`src/rtl/load_store_unit_pkg.sv`:
```
// Shared definitions for the load/store unit: RV32I width codes, FSM state
// type and small decode helpers used by the top and the alignment datapath.
package load_store_unit_pkg;

  // RV32I load/store funct3 width codes
  localparam logic [2:0] F3_B  = 3'b000;
  localparam logic [2:0] F3_H  = 3'b001;
  localparam logic [2:0] F3_W  = 3'b010;
  localparam logic [2:0] F3_BU = 3'b100;
  localparam logic [2:0] F3_HU = 3'b101;

  typedef enum logic [2:0] {
    ST_IDLE,
    ST_RD,
    ST_WAIT,
    ST_WR,
    ST_DONE
  } state_e;

  // Stores only know B/H/W; loads additionally have the unsigned B/H forms.
  function automatic logic f3_valid(input logic we, input logic [2:0] f3);
    if (we) return (f3 == F3_B) || (f3 == F3_H) || (f3 == F3_W);
    return (f3 == F3_B) || (f3 == F3_H) || (f3 == F3_W) ||
           (f3 == F3_BU) || (f3 == F3_HU);
  endfunction

  // Natural alignment of the access width against the low address bits.
  function automatic logic f3_misaligned(input logic [2:0] f3, input logic [1:0] addr_lo);
    case (f3)
      F3_H, F3_HU: return addr_lo[0];
      F3_W:        return addr_lo != 2'b00;
      default:     return 1'b0;
    endcase
  endfunction

endpackage

```
`src/rtl/load_store_unit_if.sv`:
```
// Core-request and data-memory signals of the load/store unit bundled into one
// interface. Signal names carry the direction as seen from the LSU.
// modport master: the LSU itself (initiator of memory cycles).
// modport slave : the surroundings (execute stage + data memory).
interface load_store_unit_if #(
  parameter int ADDR_W = 32
);
  // core request side
  logic              i_req;
  logic              i_we;
  logic [2:0]        i_funct3;
  logic [ADDR_W-1:0] i_addr;
  logic [31:0]       i_wdata;
  logic              o_busy;
  logic              o_done;
  logic              o_fault;
  logic [31:0]       o_rdata;
  // data memory side
  logic [ADDR_W-1:0] o_mem_addr;
  logic [31:0]       o_mem_wd;
  logic              o_mem_wen;
  logic              o_mem_ren;
  logic [31:0]       i_mem_rd;

  modport master (
    input  i_req, i_we, i_funct3, i_addr, i_wdata, i_mem_rd,
    output o_busy, o_done, o_fault, o_rdata,
    output o_mem_addr, o_mem_wd, o_mem_wen, o_mem_ren
  );

  modport slave (
    output i_req, i_we, i_funct3, i_addr, i_wdata, i_mem_rd,
    input  o_busy, o_done, o_fault, o_rdata,
    input  o_mem_addr, o_mem_wd, o_mem_wen, o_mem_ren
  );
endinterface

```
`src/rtl/load_store_unit_align.sv`:
```
// Combinational lane handling for the load/store unit: sign/zero extension of
// loaded data and the byte/halfword merge used by the SB/SH read-modify-write.
// Target data always sits in lane 0 because memory is addressed per byte.
module load_store_unit_align
  import load_store_unit_pkg::*;
(
  input  logic [2:0]  f3,
  input  logic [31:0] mem_rd,
  input  logic [31:0] wdata,
  output logic [31:0] load_data,
  output logic [31:0] merge_data
);

  // Extend the lane-0 field of the read word according to the load width.
  // NOTE: every output of a combinational block gets a default first, so no path leaves it unassigned and infers a latch.
  always_comb begin
    load_data = mem_rd;
    case (f3)
      F3_B:    load_data = {{24{mem_rd[7]}}, mem_rd[7:0]};
      F3_H:    load_data = {{16{mem_rd[15]}}, mem_rd[15:0]};
      F3_BU:   load_data = {24'h0, mem_rd[7:0]};
      F3_HU:   load_data = {16'h0, mem_rd[15:0]};
      default: load_data = mem_rd;
    endcase
  end

  // Overlay the store bytes onto the word just read; upper bytes are preserved.
  always_comb begin
    merge_data = wdata;
    case (f3)
      F3_B:    merge_data = {mem_rd[31:8], wdata[7:0]};
      F3_H:    merge_data = {mem_rd[31:16], wdata[15:0]};
      default: merge_data = wdata;
    endcase
  end

endmodule

```
`src/rtl/load_store_unit.sv`:
```
// Load/store unit: initiator side of the data-memory interface. Converts RV32I
// load/store requests into word-wide memory read/write cycles; SB/SH are done
// as read-modify-write, loads are extended from lane 0.
// Optional build macro: MISALIGN_TRAP_EN -- misaligned H/W accesses take the
// fault path instead of being issued to the byte-granular memory.
module load_store_unit
  import load_store_unit_pkg::*;
#(
  parameter int ADDR_W = 32
) (
  input  logic              i_clk,
  input  logic              i_rst,
  load_store_unit_if.master bus
);

  state_e            state_q, state_d;
  logic [ADDR_W-1:0] addr_q, addr_d;
  logic              we_q, we_d;
  logic [2:0]        f3_q, f3_d;
  logic [31:0]       wdata_q, wdata_d;
  logic [31:0]       wd_q, wd_d;
  logic [31:0]       rdata_q, rdata_d;
  logic              fault_q, fault_d;

  logic              reject;
  logic [31:0]       load_data;
  logic [31:0]       merge_data;

  load_store_unit_align u_align (
    .f3         (f3_q),
    .mem_rd     (bus.i_mem_rd),
    .wdata      (wdata_q),
    .load_data  (load_data),
    .merge_data (merge_data)
  );

  // Next-state and register updates for the access sequencer.
  always_comb begin
    state_d = state_q;
    addr_d  = addr_q;
    we_d    = we_q;
    f3_d    = f3_q;
    wdata_d = wdata_q;
    wd_d    = wd_q;
    rdata_d = rdata_q;
    fault_d = fault_q;
    reject  = 1'b0;

    unique case (state_q)
      ST_IDLE: begin
        if (bus.i_req) begin
          addr_d  = bus.i_addr;
          we_d    = bus.i_we;
          f3_d    = bus.i_funct3;
          wdata_d = bus.i_wdata;
`ifdef MISALIGN_TRAP_EN
          reject  = !f3_valid(bus.i_we, bus.i_funct3) ||
                    f3_misaligned(bus.i_funct3, bus.i_addr[1:0]);
`else
          reject  = !f3_valid(bus.i_we, bus.i_funct3);
`endif
          fault_d = reject;
          if (reject) begin
            state_d = ST_DONE;
          end else if (bus.i_we && (bus.i_funct3 == F3_W)) begin
            // full-word store needs no read: write data is final right away
            wd_d    = bus.i_wdata;
            state_d = ST_WR;
          end else begin
            state_d = ST_RD;
          end
        end
      end
      ST_RD: begin
        state_d = ST_WAIT;
      end
      ST_WAIT: begin
        // read data is valid now, one cycle after the read enable
        if (we_q) begin
          wd_d    = merge_data;
          state_d = ST_WR;
        end else begin
          rdata_d = load_data;
          state_d = ST_DONE;
        end
      end
      ST_WR: begin
        state_d = ST_DONE;
      end
      ST_DONE: begin
        state_d = ST_IDLE;
      end
      default: begin
        state_d = ST_IDLE;
      end
    endcase
  end

  // Control and output registers: synchronous active-high reset.
  // NOTE: sequential state uses non-blocking assignments so every flop samples pre-edge values.
  always_ff @(posedge i_clk) begin
    if (i_rst) begin
      state_q <= ST_IDLE;
      wd_q    <= 32'h0;
      rdata_q <= 32'h0;
      fault_q <= 1'b0;
    end else begin
      state_q <= state_d;
      wd_q    <= wd_d;
      rdata_q <= rdata_d;
      fault_q <= fault_d;
    end
  end

  // Latched request fields; only meaningful while busy.
  // NOTE: these datapath registers are deliberately not reset; they are always loaded before they are used.
  always_ff @(posedge i_clk) begin
    addr_q  <= addr_d;
    we_q    <= we_d;
    f3_q    <= f3_d;
    wdata_q <= wdata_d;
  end

  assign bus.o_busy     = (state_q != ST_IDLE);
  assign bus.o_done     = (state_q == ST_DONE);
  assign bus.o_fault    = (state_q == ST_DONE) && fault_q;
  assign bus.o_rdata    = rdata_q;
  assign bus.o_mem_addr = addr_q;
  assign bus.o_mem_wd   = wd_q;
  // Enables are gated by reset so an abort never completes a partial RMW write.
  assign bus.o_mem_ren  = (state_q == ST_RD) && !i_rst;
  assign bus.o_mem_wen  = (state_q == ST_WR) && !i_rst;

endmodule

```
`src/flat_wrapper.sv`:
```
// flat-port wrapper written by rule: the top's interface ports become plain ports
module load_store_unit_flat import load_store_unit_pkg::*;
#(
  parameter int ADDR_W = 32
)
  (i_clk, i_rst, bus_i_req, bus_i_we, bus_i_funct3, bus_i_addr, bus_i_wdata, bus_i_mem_rd, bus_o_busy, bus_o_done, bus_o_fault, bus_o_rdata, bus_o_mem_addr, bus_o_mem_wd, bus_o_mem_wen, bus_o_mem_ren);
  load_store_unit_if #(.ADDR_W(ADDR_W)) bus_i ();
  input  logic i_clk;
  input  logic i_rst;
  input wire logic [$bits(bus_i.i_req)-1:0] bus_i_req;
  input wire logic [$bits(bus_i.i_we)-1:0] bus_i_we;
  input wire logic [$bits(bus_i.i_funct3)-1:0] bus_i_funct3;
  input wire logic [$bits(bus_i.i_addr)-1:0] bus_i_addr;
  input wire logic [$bits(bus_i.i_wdata)-1:0] bus_i_wdata;
  input wire logic [$bits(bus_i.i_mem_rd)-1:0] bus_i_mem_rd;
  output wire logic [$bits(bus_i.o_busy)-1:0] bus_o_busy;
  output wire logic [$bits(bus_i.o_done)-1:0] bus_o_done;
  output wire logic [$bits(bus_i.o_fault)-1:0] bus_o_fault;
  output wire logic [$bits(bus_i.o_rdata)-1:0] bus_o_rdata;
  output wire logic [$bits(bus_i.o_mem_addr)-1:0] bus_o_mem_addr;
  output wire logic [$bits(bus_i.o_mem_wd)-1:0] bus_o_mem_wd;
  output wire logic [$bits(bus_i.o_mem_wen)-1:0] bus_o_mem_wen;
  output wire logic [$bits(bus_i.o_mem_ren)-1:0] bus_o_mem_ren;
  assign bus_i.i_req = bus_i_req;
  assign bus_i.i_we = bus_i_we;
  assign bus_i.i_funct3 = bus_i_funct3;
  assign bus_i.i_addr = bus_i_addr;
  assign bus_i.i_wdata = bus_i_wdata;
  assign bus_i.i_mem_rd = bus_i_mem_rd;
  assign bus_o_busy = bus_i.o_busy;
  assign bus_o_done = bus_i.o_done;
  assign bus_o_fault = bus_i.o_fault;
  assign bus_o_rdata = bus_i.o_rdata;
  assign bus_o_mem_addr = bus_i.o_mem_addr;
  assign bus_o_mem_wd = bus_i.o_mem_wd;
  assign bus_o_mem_wen = bus_i.o_mem_wen;
  assign bus_o_mem_ren = bus_i.o_mem_ren;
  load_store_unit #(.ADDR_W(ADDR_W)) u_core (.i_clk(i_clk), .i_rst(i_rst), .bus(bus_i));
endmodule
```
`config.mk`:
```
export PLATFORM = asap7
export DESIGN_NAME = load_store_unit_flat
export DESIGN_NICKNAME = d
export VERILOG_FILES = /design/src/rtl/load_store_unit_pkg.sv /design/src/rtl/load_store_unit_if.sv /design/src/rtl/load_store_unit_align.sv /design/src/rtl/load_store_unit.sv /design/src/flat_wrapper.sv
export SDC_FILE = /design/constraint.sdc
export NUM_CORES = 1
export LEC_CHECK = 0
export BUFFER_PORTS_ARGS = -buffer_cell BUFx2_ASAP7_75t_R
export CORE_UTILIZATION = 35
export CORNER = BC
export CTS_CLUSTER_SIZE = 14
export DETAILED_ROUTE_END_ITERATION = 7
export HOLD_SLACK_MARGIN = 12.0
export PLACE_DENSITY = 0.56
export SLEW_MARGIN = 20
export SYNTH_ARGS = -nofsm -noshare
export SYNTH_HDL_FRONTEND = slang
export SYNTH_SLANG_ARGS = --single-unit
export TNS_END_PERCENT = 50
```
`constraint.sdc`:
```
# times in ps, capacitances in fF
create_clock -name i_clk -period 220 [get_ports i_clk]
set_input_delay 22 -clock i_clk [delete_from_list [all_inputs] [get_ports i_clk]]
set_output_delay 22 -clock i_clk [all_outputs]
set_load 5 [all_outputs]
```
==> flow_summary.yaml, run 1 <==
drt:
  wl_m4_um: 249
  drt_drc_violations_left: 0
  dr_wl_m3_mm: 1.257
  firstDrtPassIters: 4
  drt-m2-wl_mm: 1.049
  totalWireLength_mm: 2.653
  antenna_left: 0
  via_count: 8919
  vias_per_cell: 6.160
  drtIter0Drc: 153
  wire_per_inst_um: 1.832
global_route:
  grt_max_degree: 85
  use_m2_pct: 19.84
  grt_pass1_vias: 7997
  grtUsageTotal_pct: 8.823
  grt_util_m3_pct: 17.07
  top_usage_layer: "M2"
  overflow: 0
  grt_pass1_wl_mm: 3.912
  gr-usage-m4_pct: 3.671
sta:
  grt_setup_unrepaired: "no"
  finalSetupViolCount: 0
  fin_crit_ps: 211.4
  finalHoldViolCount: 0
  relSlewSlack_pct: 64.79
  fin_crit_sh_pct: 96.10
  drv_slew: 0
  finClkSkew_ps: 3.546
  fmax_ghz: 4.730
  worst_slack_ps: 8.589
  worst_slew_pin_slew_ps: 112.7
  final.setup.tns_ps: 0
final_layout:
  layout-drive-gt1-share_pct: 56.26
  seq_area_um2: 39.70
  fill_cells: 1458
  multiInputGateArea_um2: 46.26
  post-route-util_pct: 53.80
  antenna_cells: 0
  nNetsFinal: 1416
  layout.cells.non_filler: 1448
  synthToLayoutAreaGrowth_pct: 52.27
worst_setup_path:
  cp-end-kind: "output pin"
  max_stage_delay_ps: 51
  worstPathCellList: "INVx4 > AND3x1 > AND2x2 > BUFx2"
  cpMaxStageDelayCell: "DFFHQNx2"
  worstSetupStartpointType: "register"
  critPathKind: "register to output pin"
  ff2ff_setup_slack_ps: 13
  cp.required_ps: 198
  critPathBufInv: 2
  cp_top_family: "flip-flops"
  arrival_ps: 189
  path_max_fanout: 12
floorplanning:
  start_util_pct: 35.33
  num_rows: 61
  die_w_um: 18.57
  floorplan.die.height_um: 18.57
  core_um2: 272.2
  ioPinCount: 204
  dieArea_um2: 345.0
synthesis:
  yosys.cell_types.count: 27
  synth_area_leaders: "DFFHQNx1, NOR2x1, AO21x1"
  synth.ff_latch_count: 136
  syn-num-nets: 857
  synth_top_area_share_pct: 41.24
  yosysWarnings: 1
  synth.cell_area_um2: 96.16
  syn_area_per_cell_um2: 0.1275
  synth_top_cell_by_area: "DFFHQNx1"
  synth_seq_area_share_pct: 41.24
  syn_inst: 754
clock_tree:
  root_buffer: "BUFx4"
  clock_latency_ps: 62
  cts_buffers: 17
  htreeDepth: 4
  clk_pin_slew_worst_paths_ps: 12
  cts_sinks: 136
  clk_path_buf_depth: 2
  cts_tree: "done"
pwr:
  peakVddDrop_uv: 7512
  power_uw: 3439
  power.density_nw_per_um2: 23490
  leakage_uw: 0.08802
place:
  dpl.cell_count: 1041
  dp_hpwl_mm: 1.691
  port_buffers: 203
  dp_slack_ps: 17.01
  finalWeightedCongestion: 0.5412
outcome:
  status: "finished clean"
run:
  drv_cap: 0
hold_path:
  min_path_type: "input port to register"
per-layer routing:
metal | part of all wire [%] | up-vias
M1 | - | 3663
M2 | 40 | 4674
M3 | 47 | 464
M4 | 9.4 | 118
M5 | 3.7 | 0
M6 | 0 | 0
M7 | 0 | -
repair_timing:
action / 4_1_cts / 5_1_grt
setup endpoints to repair: 1 / 1
hold buffers: 216 / 155
setup buffers: 0 / 4
hold endpoints to repair: 135 / 110
resized for setup: 1 / 2
state kept, by name, indices dropped and copies added (netlist names):
register,cells
u_core.we_q,1
u_core.bus.o_rdata,32
u_core.state_q,3
u_core.wdata_q,32
u_core.bus.o_mem_addr,32
u_core.bus.o_mem_wd,32
u_core.f3_q,3
u_core.fault_q,1
metrics by stage:
stage / area, um2 / hold slack [ps]
2_1_floorplan: 96.16 / 25.58
3_3_place_gp: 112.9 / 37.40
3_5_place_dp: 112.9 / 37.58
4_1_cts: 134.7 / -22.23
5_1_grt: 146.4 / 12.61
6_report: 146.4 / 13.32
worst register-to-register path, stage delays in order (launching register included):
cell	delay (ps)
DFFHQNx2	50
BUFx3	20
AND4x2	35
BUFx24	30
NOR2x1	34
AO21x1	19
BUFx2	14
power breakdown:
part	switching [uW]	internal (uW)	total (uW)
clock	433	667	1100
combinational	539	546	1090
sequential	107	1150	1250
kinds of logic (layout without fill, tap and decap cells):
| kind of cell | Yosys count | in the layout | synth area share [%] |
|---|---|---|---|
| AOI/OAI and AO/OA | 223 | 223 | 27.87 |
| buffers and inverters | 181 | 753 | 10.66 |
| DFF | 136 | 136 | 41.24 |
| and+or+nand+nor | 214 | 214 | 20.23 |
layout make-up:
class | instances | share of cell area (%)
clock buffers | 23 | 3.406
clock inverters | 9 | 0.7369
inverters | 114 | 3.446
multi-input cells | 437 | 31.60
flip-flops and latches | 136 | 27.12
well taps | 122 | 2.430
repair buffers | 607 | 31.27
final timing paths:
check                         startpoint                         to  depth (start not counted)
hold reg to reg   u_core.bus.o_rdata[28]     u_core.bus.o_rdata[28]                          1
hold / removal           bus_i_funct3[2]             u_core.f3_q[2]                          5
setup / recovery       u_core.state_q[2]                bus_o_fault                          4
setup reg to reg       u_core.state_q[2]  u_core.bus.o_mem_addr[15]                          6
cells in the final DEF, fill, tap and decap left out, types with 5 or more instances in the layout:
cell type	n
NOR2x1	103
OR5x1	16
OA211x2	58
BUFx3	25
BUFx2	575
BUFx10	16
OR3x1	12
NAND2x1	34
AOI211x1	9
INVx1	112
AOI21x1	17
AO31x2	8
OA21x2	20
AND3x1	22
BUFx24	5
OR4x1	9
DFFHQNx1	133
AOI221x1	24
BUFx6f	6
AND2x2	12
AO21x1	85
Yosys cell counts, drive strengths merged:
cell    instances
OA21           20
NOR2          103
AO21           85
DFFHQN        136
OR4            10
AND4            2
NAND3           1
AND2           12
AOI21          17
OR3            12
OR2             2
NAND2          34
AO31            8
AOI211          9
OAI21           2
OR5            16
OA211          58
AND3           22
AOI221         24
INV           114
BUF            67
(Power assumes the default switching activity.)
==> run 2, diff against run 1 <==
Settings changed: ABC_AREA from default to 1.
==> run 2 against run 1 <==
Die area grew 0.46%. Cell area shrank 2.2%. Combinational power is essentially flat. Sequential power shrank 3%. Sequential share of layout area grew 0.57 points. Power shrank 0.63%. Core utilization shrank 1.3 points. Non-clock buffer count shrank 53. Synthesized cell count grew 7.8%. First-iteration DRC count shrank 32%. Clock-buffer cell count grew 6. Critical path type unchanged. Area after synthesis grew 0.52%.
==> flow_summary.yaml, run 2 <==
outcome:
  status: "finished clean"
place:
  place_area_um2: 114.0
  port_buffers: 203
  dp_hpwl_mm: 1.685
  finalWeightedCongestion: 0.5461
synthesis:
  synth_top_area_share_pct: 41.03
  synth_top_cell_by_area: "DFFHQNx1"
  yosysMostFrequentCell: "INVx1"
  synth_seq_area_share_pct: 41.03
  synth.ff_latch_count: 136
  synthXorXnorAreaFrac_pct: 0
  synth_ff_type: "DFFHQNx1"
  synth.cell_area_um2: 96.65
  synth_area_leaders: "DFFHQNx1, OAI21x1, AO21x1"
  syn_area_per_cell_um2: 0.1189
  synth-compound-area-share_pct: 28.99
  synth_common_cells: "INVx1, DFFHQNx1, AO21x1"
  synth-simple-area-share_pct: 17.60
  yosys.cell_types.count: 20
  syn-num-nets: 916
  syn_inst: 813
  yosysWarnings: 1
  async_reset_ff_share_pct: 0
  synth_comb_area_leader: "compound AO/OA/AOI/OAI gates"
  synthAdderAreaFrac_pct: 0
worst_setup_path:
  critPathBufInv: 2
  critPathKind: "register to output pin"
  worstPathCellList: "INVx1 > NAND2x1 > NOR2x1 > AND2x2 > BUFx2"
  cp.required_ps: 198
  arrival_ps: 188
  cpMaxStageDelayCell: "DFFHQNx1"
  worstSetupStartpointType: "register"
  cp_top_family: "flip-flops"
  ff2ff_setup_slack_ps: 17
  cp-end-kind: "output pin"
  worstReg2RegStart: "u_core.state_q[2]"
  reg2reg_to: "u_core.bus.o_rdata[11]"
  reg2reg_depth: 7
  max_stage_delay_ps: 47
  path_max_fanout: 3
final_layout:
  final_common_cell: "BUFx2"
  synthToLayoutAreaGrowth_pct: 48.23
  nNetsFinal: 1430
  layout_common_cells: "BUFx2, INVx1, DFFHQNx1"
  seq_area_um2: 39.66
  fill_cells: 1482
  multiInputGateArea_um2: 45.10
  layout-drive-gt1-share_pct: 46.15
  final_cell_area_um2: 143.3
  antenna_cells: 0
run:
  drv_cap: 0
sta:
  finalHoldViolCount: 0
  finalSetupViolCount: 0
  fin_crit_ps: 210.3
  fin_crit_sh_pct: 95.61
  fmax_ghz: 4.754
  final.setup.tns_ps: 0
  grt_setup_unrepaired: "no"
  finClkSkew_ps: 3.000
  drv_slew: 0
  relSlewSlack_pct: 59.15
  worst_slew_pin_slew_ps: 130.7
pwr:
  peakVddDrop_uv: 7889
  power.density_nw_per_um2: 23850
  leakage_uw: 0.08912
drt:
  drt_drc_violations_left: 0
  vias_per_cell: 6.012
  drt-m2-wl_um: 998
  via_count: 8784
  drtIter0Drc: 104
  wl_m4_um: 286
  highest_layer: "M5"
  firstDrtPassIters: 3
  wire_per_inst_um: 1.756
  dr_wl_m3_mm: 1.192
  antenna_left: 0
  totalWireLength_mm: 2.565
clock_tree:
  clk_path_buf_depth: 2
  cts_tree: "done"
  htreeDepth: 4
  clk_pin_slew_worst_paths_ps: 11
  cts_buffers: 17
  cts_sinks: 136
  root_buffer: "BUFx4"
  clock_latency_ps: 62
floorplanning:
  die_w_um: 18.62
  core_um2: 273.0
  ioPinCount: 204
  dieArea_um2: 346.6
  num_rows: 61
  floorplan.die.height_um: 18.62
  start_util_pct: 35.40
hold_path:
  hold-path-cell-count: 6
  min_path_type: "input port to register"
  min_from: "bus_i_mem_rd[15]"
  holdPathEnd: "u_core.bus.o_rdata[15]"
global_route:
  grt_pass1_vias: 8199
  grt_max_degree: 68
  grt_pass1_wl_mm: 3.990
  grtUsageTotal_pct: 8.948
  overflow: 0
-- run 2: cell count changes after synthesis, sizes merged, moves of 34 or more --
cell	change
AOI21	+34
NAND2	+36
INV	+59
OAI21	+71
OA211	-48
NOR2	-88
AND3	+66
-- run 2: how the worst max path moves through the flow --
| stage | from | end | slack (ps) | depth (start not counted) |
|---|---|---|---|---|
| 3_3_place_gp | u_core.state_q[2] | u_core.bus.o_rdata[8] | 23 | 6 |
| 6_report | u_core.state_q[0] | bus_o_mem_wen | 10 | 5 |
| 4_1_cts | u_core.state_q[0] | bus_o_mem_wen | 7 | 5 |
| 5_1_grt | u_core.state_q[0] | bus_o_mem_wen | 2 | 5 |
| 2_1_floorplan | u_core.state_q[2] | u_core.bus.o_mem_wd[10] | 14 | 9 |
| 3_5_place_dp | u_core.state_q[2] | u_core.bus.o_rdata[10] | 23 | 6 |
-- run 2: per-layer routing --
| metal | GRT usage, % | vias to the layer above |
|---|---|---|
| M6 | 0 | 0 |
| M2 | 19.80 | 4580 |
| M7 | 0 | - |
| M4 | 4.474 | 100 |
| M3 | 17.31 | 470 |
| M1 | - | 3634 |
| M5 | 2.428 | 0 |
-- run 2: layout make-up --
class	instances	area share, %
clock buffers	29	3.989
clock inverters	2	0.1018
inverters	173	5.312
multi-input cells	445	31.48
flip-flops and latches	136	27.68
well taps	122	2.483
repair buffers	554	28.95
-- run 2: stage by stage --
| stage | std cells | util, % | setup slack (ps) | hold slack, ps | power (uW) |
|---|---|---|---|---|---|
| floorplan | 813 | - | 14.20 | 25.58 | 1960 |
| global placement | 1110 | 41.76 | 23.22 | 36.61 | 2178 |
| detailed placement | 1110 | 41.76 | 22.67 | 36.41 | 2179 |
| CTS | 1370 | 50.02 | 7.028 | -17.28 | 3382 |
| global route | 1461 | 52.47 | 1.614 | 12.39 | 3513 |
| finish | 1461 | 52.47 | 9.656 | 13.57 | 3417 |
-- run 2: power breakdown --
part           internal, uW  total, uW  switching [uW]
Combinational           472       1110             635
Sequential             1160       1210            50.2
Clock                   715       1100             386
-- run 2: repair_timing --
action | 4_1_cts | 5_1_grt
setup buffers | 0 | 0
endpoints found under the setup margin | 0 | 5
hold buffers | 229 | 91
resized for setup | 0 | 1
hold endpoints to repair | 136 | 64
-- run 2: kinds of logic (layout without fill, tap and decap cells) --
logic type | after synthesis | in the layout
AO/OA/AOI/OAI | 255 | 255
buffers and inverters | 232 | 758
AND/OR/NAND/NOR | 190 | 190
flip-flops | 136 | 136
-- run 2: worst register-to-register path, stage by stage, from the launching register on --
cell and delay [ps]:
DFFHQNx1 48, NAND2x2 24, NOR2x2 15, NAND2x2 16, BUFx6f 28, NOR2x2 32, AOI221x1 16, BUFx2 18
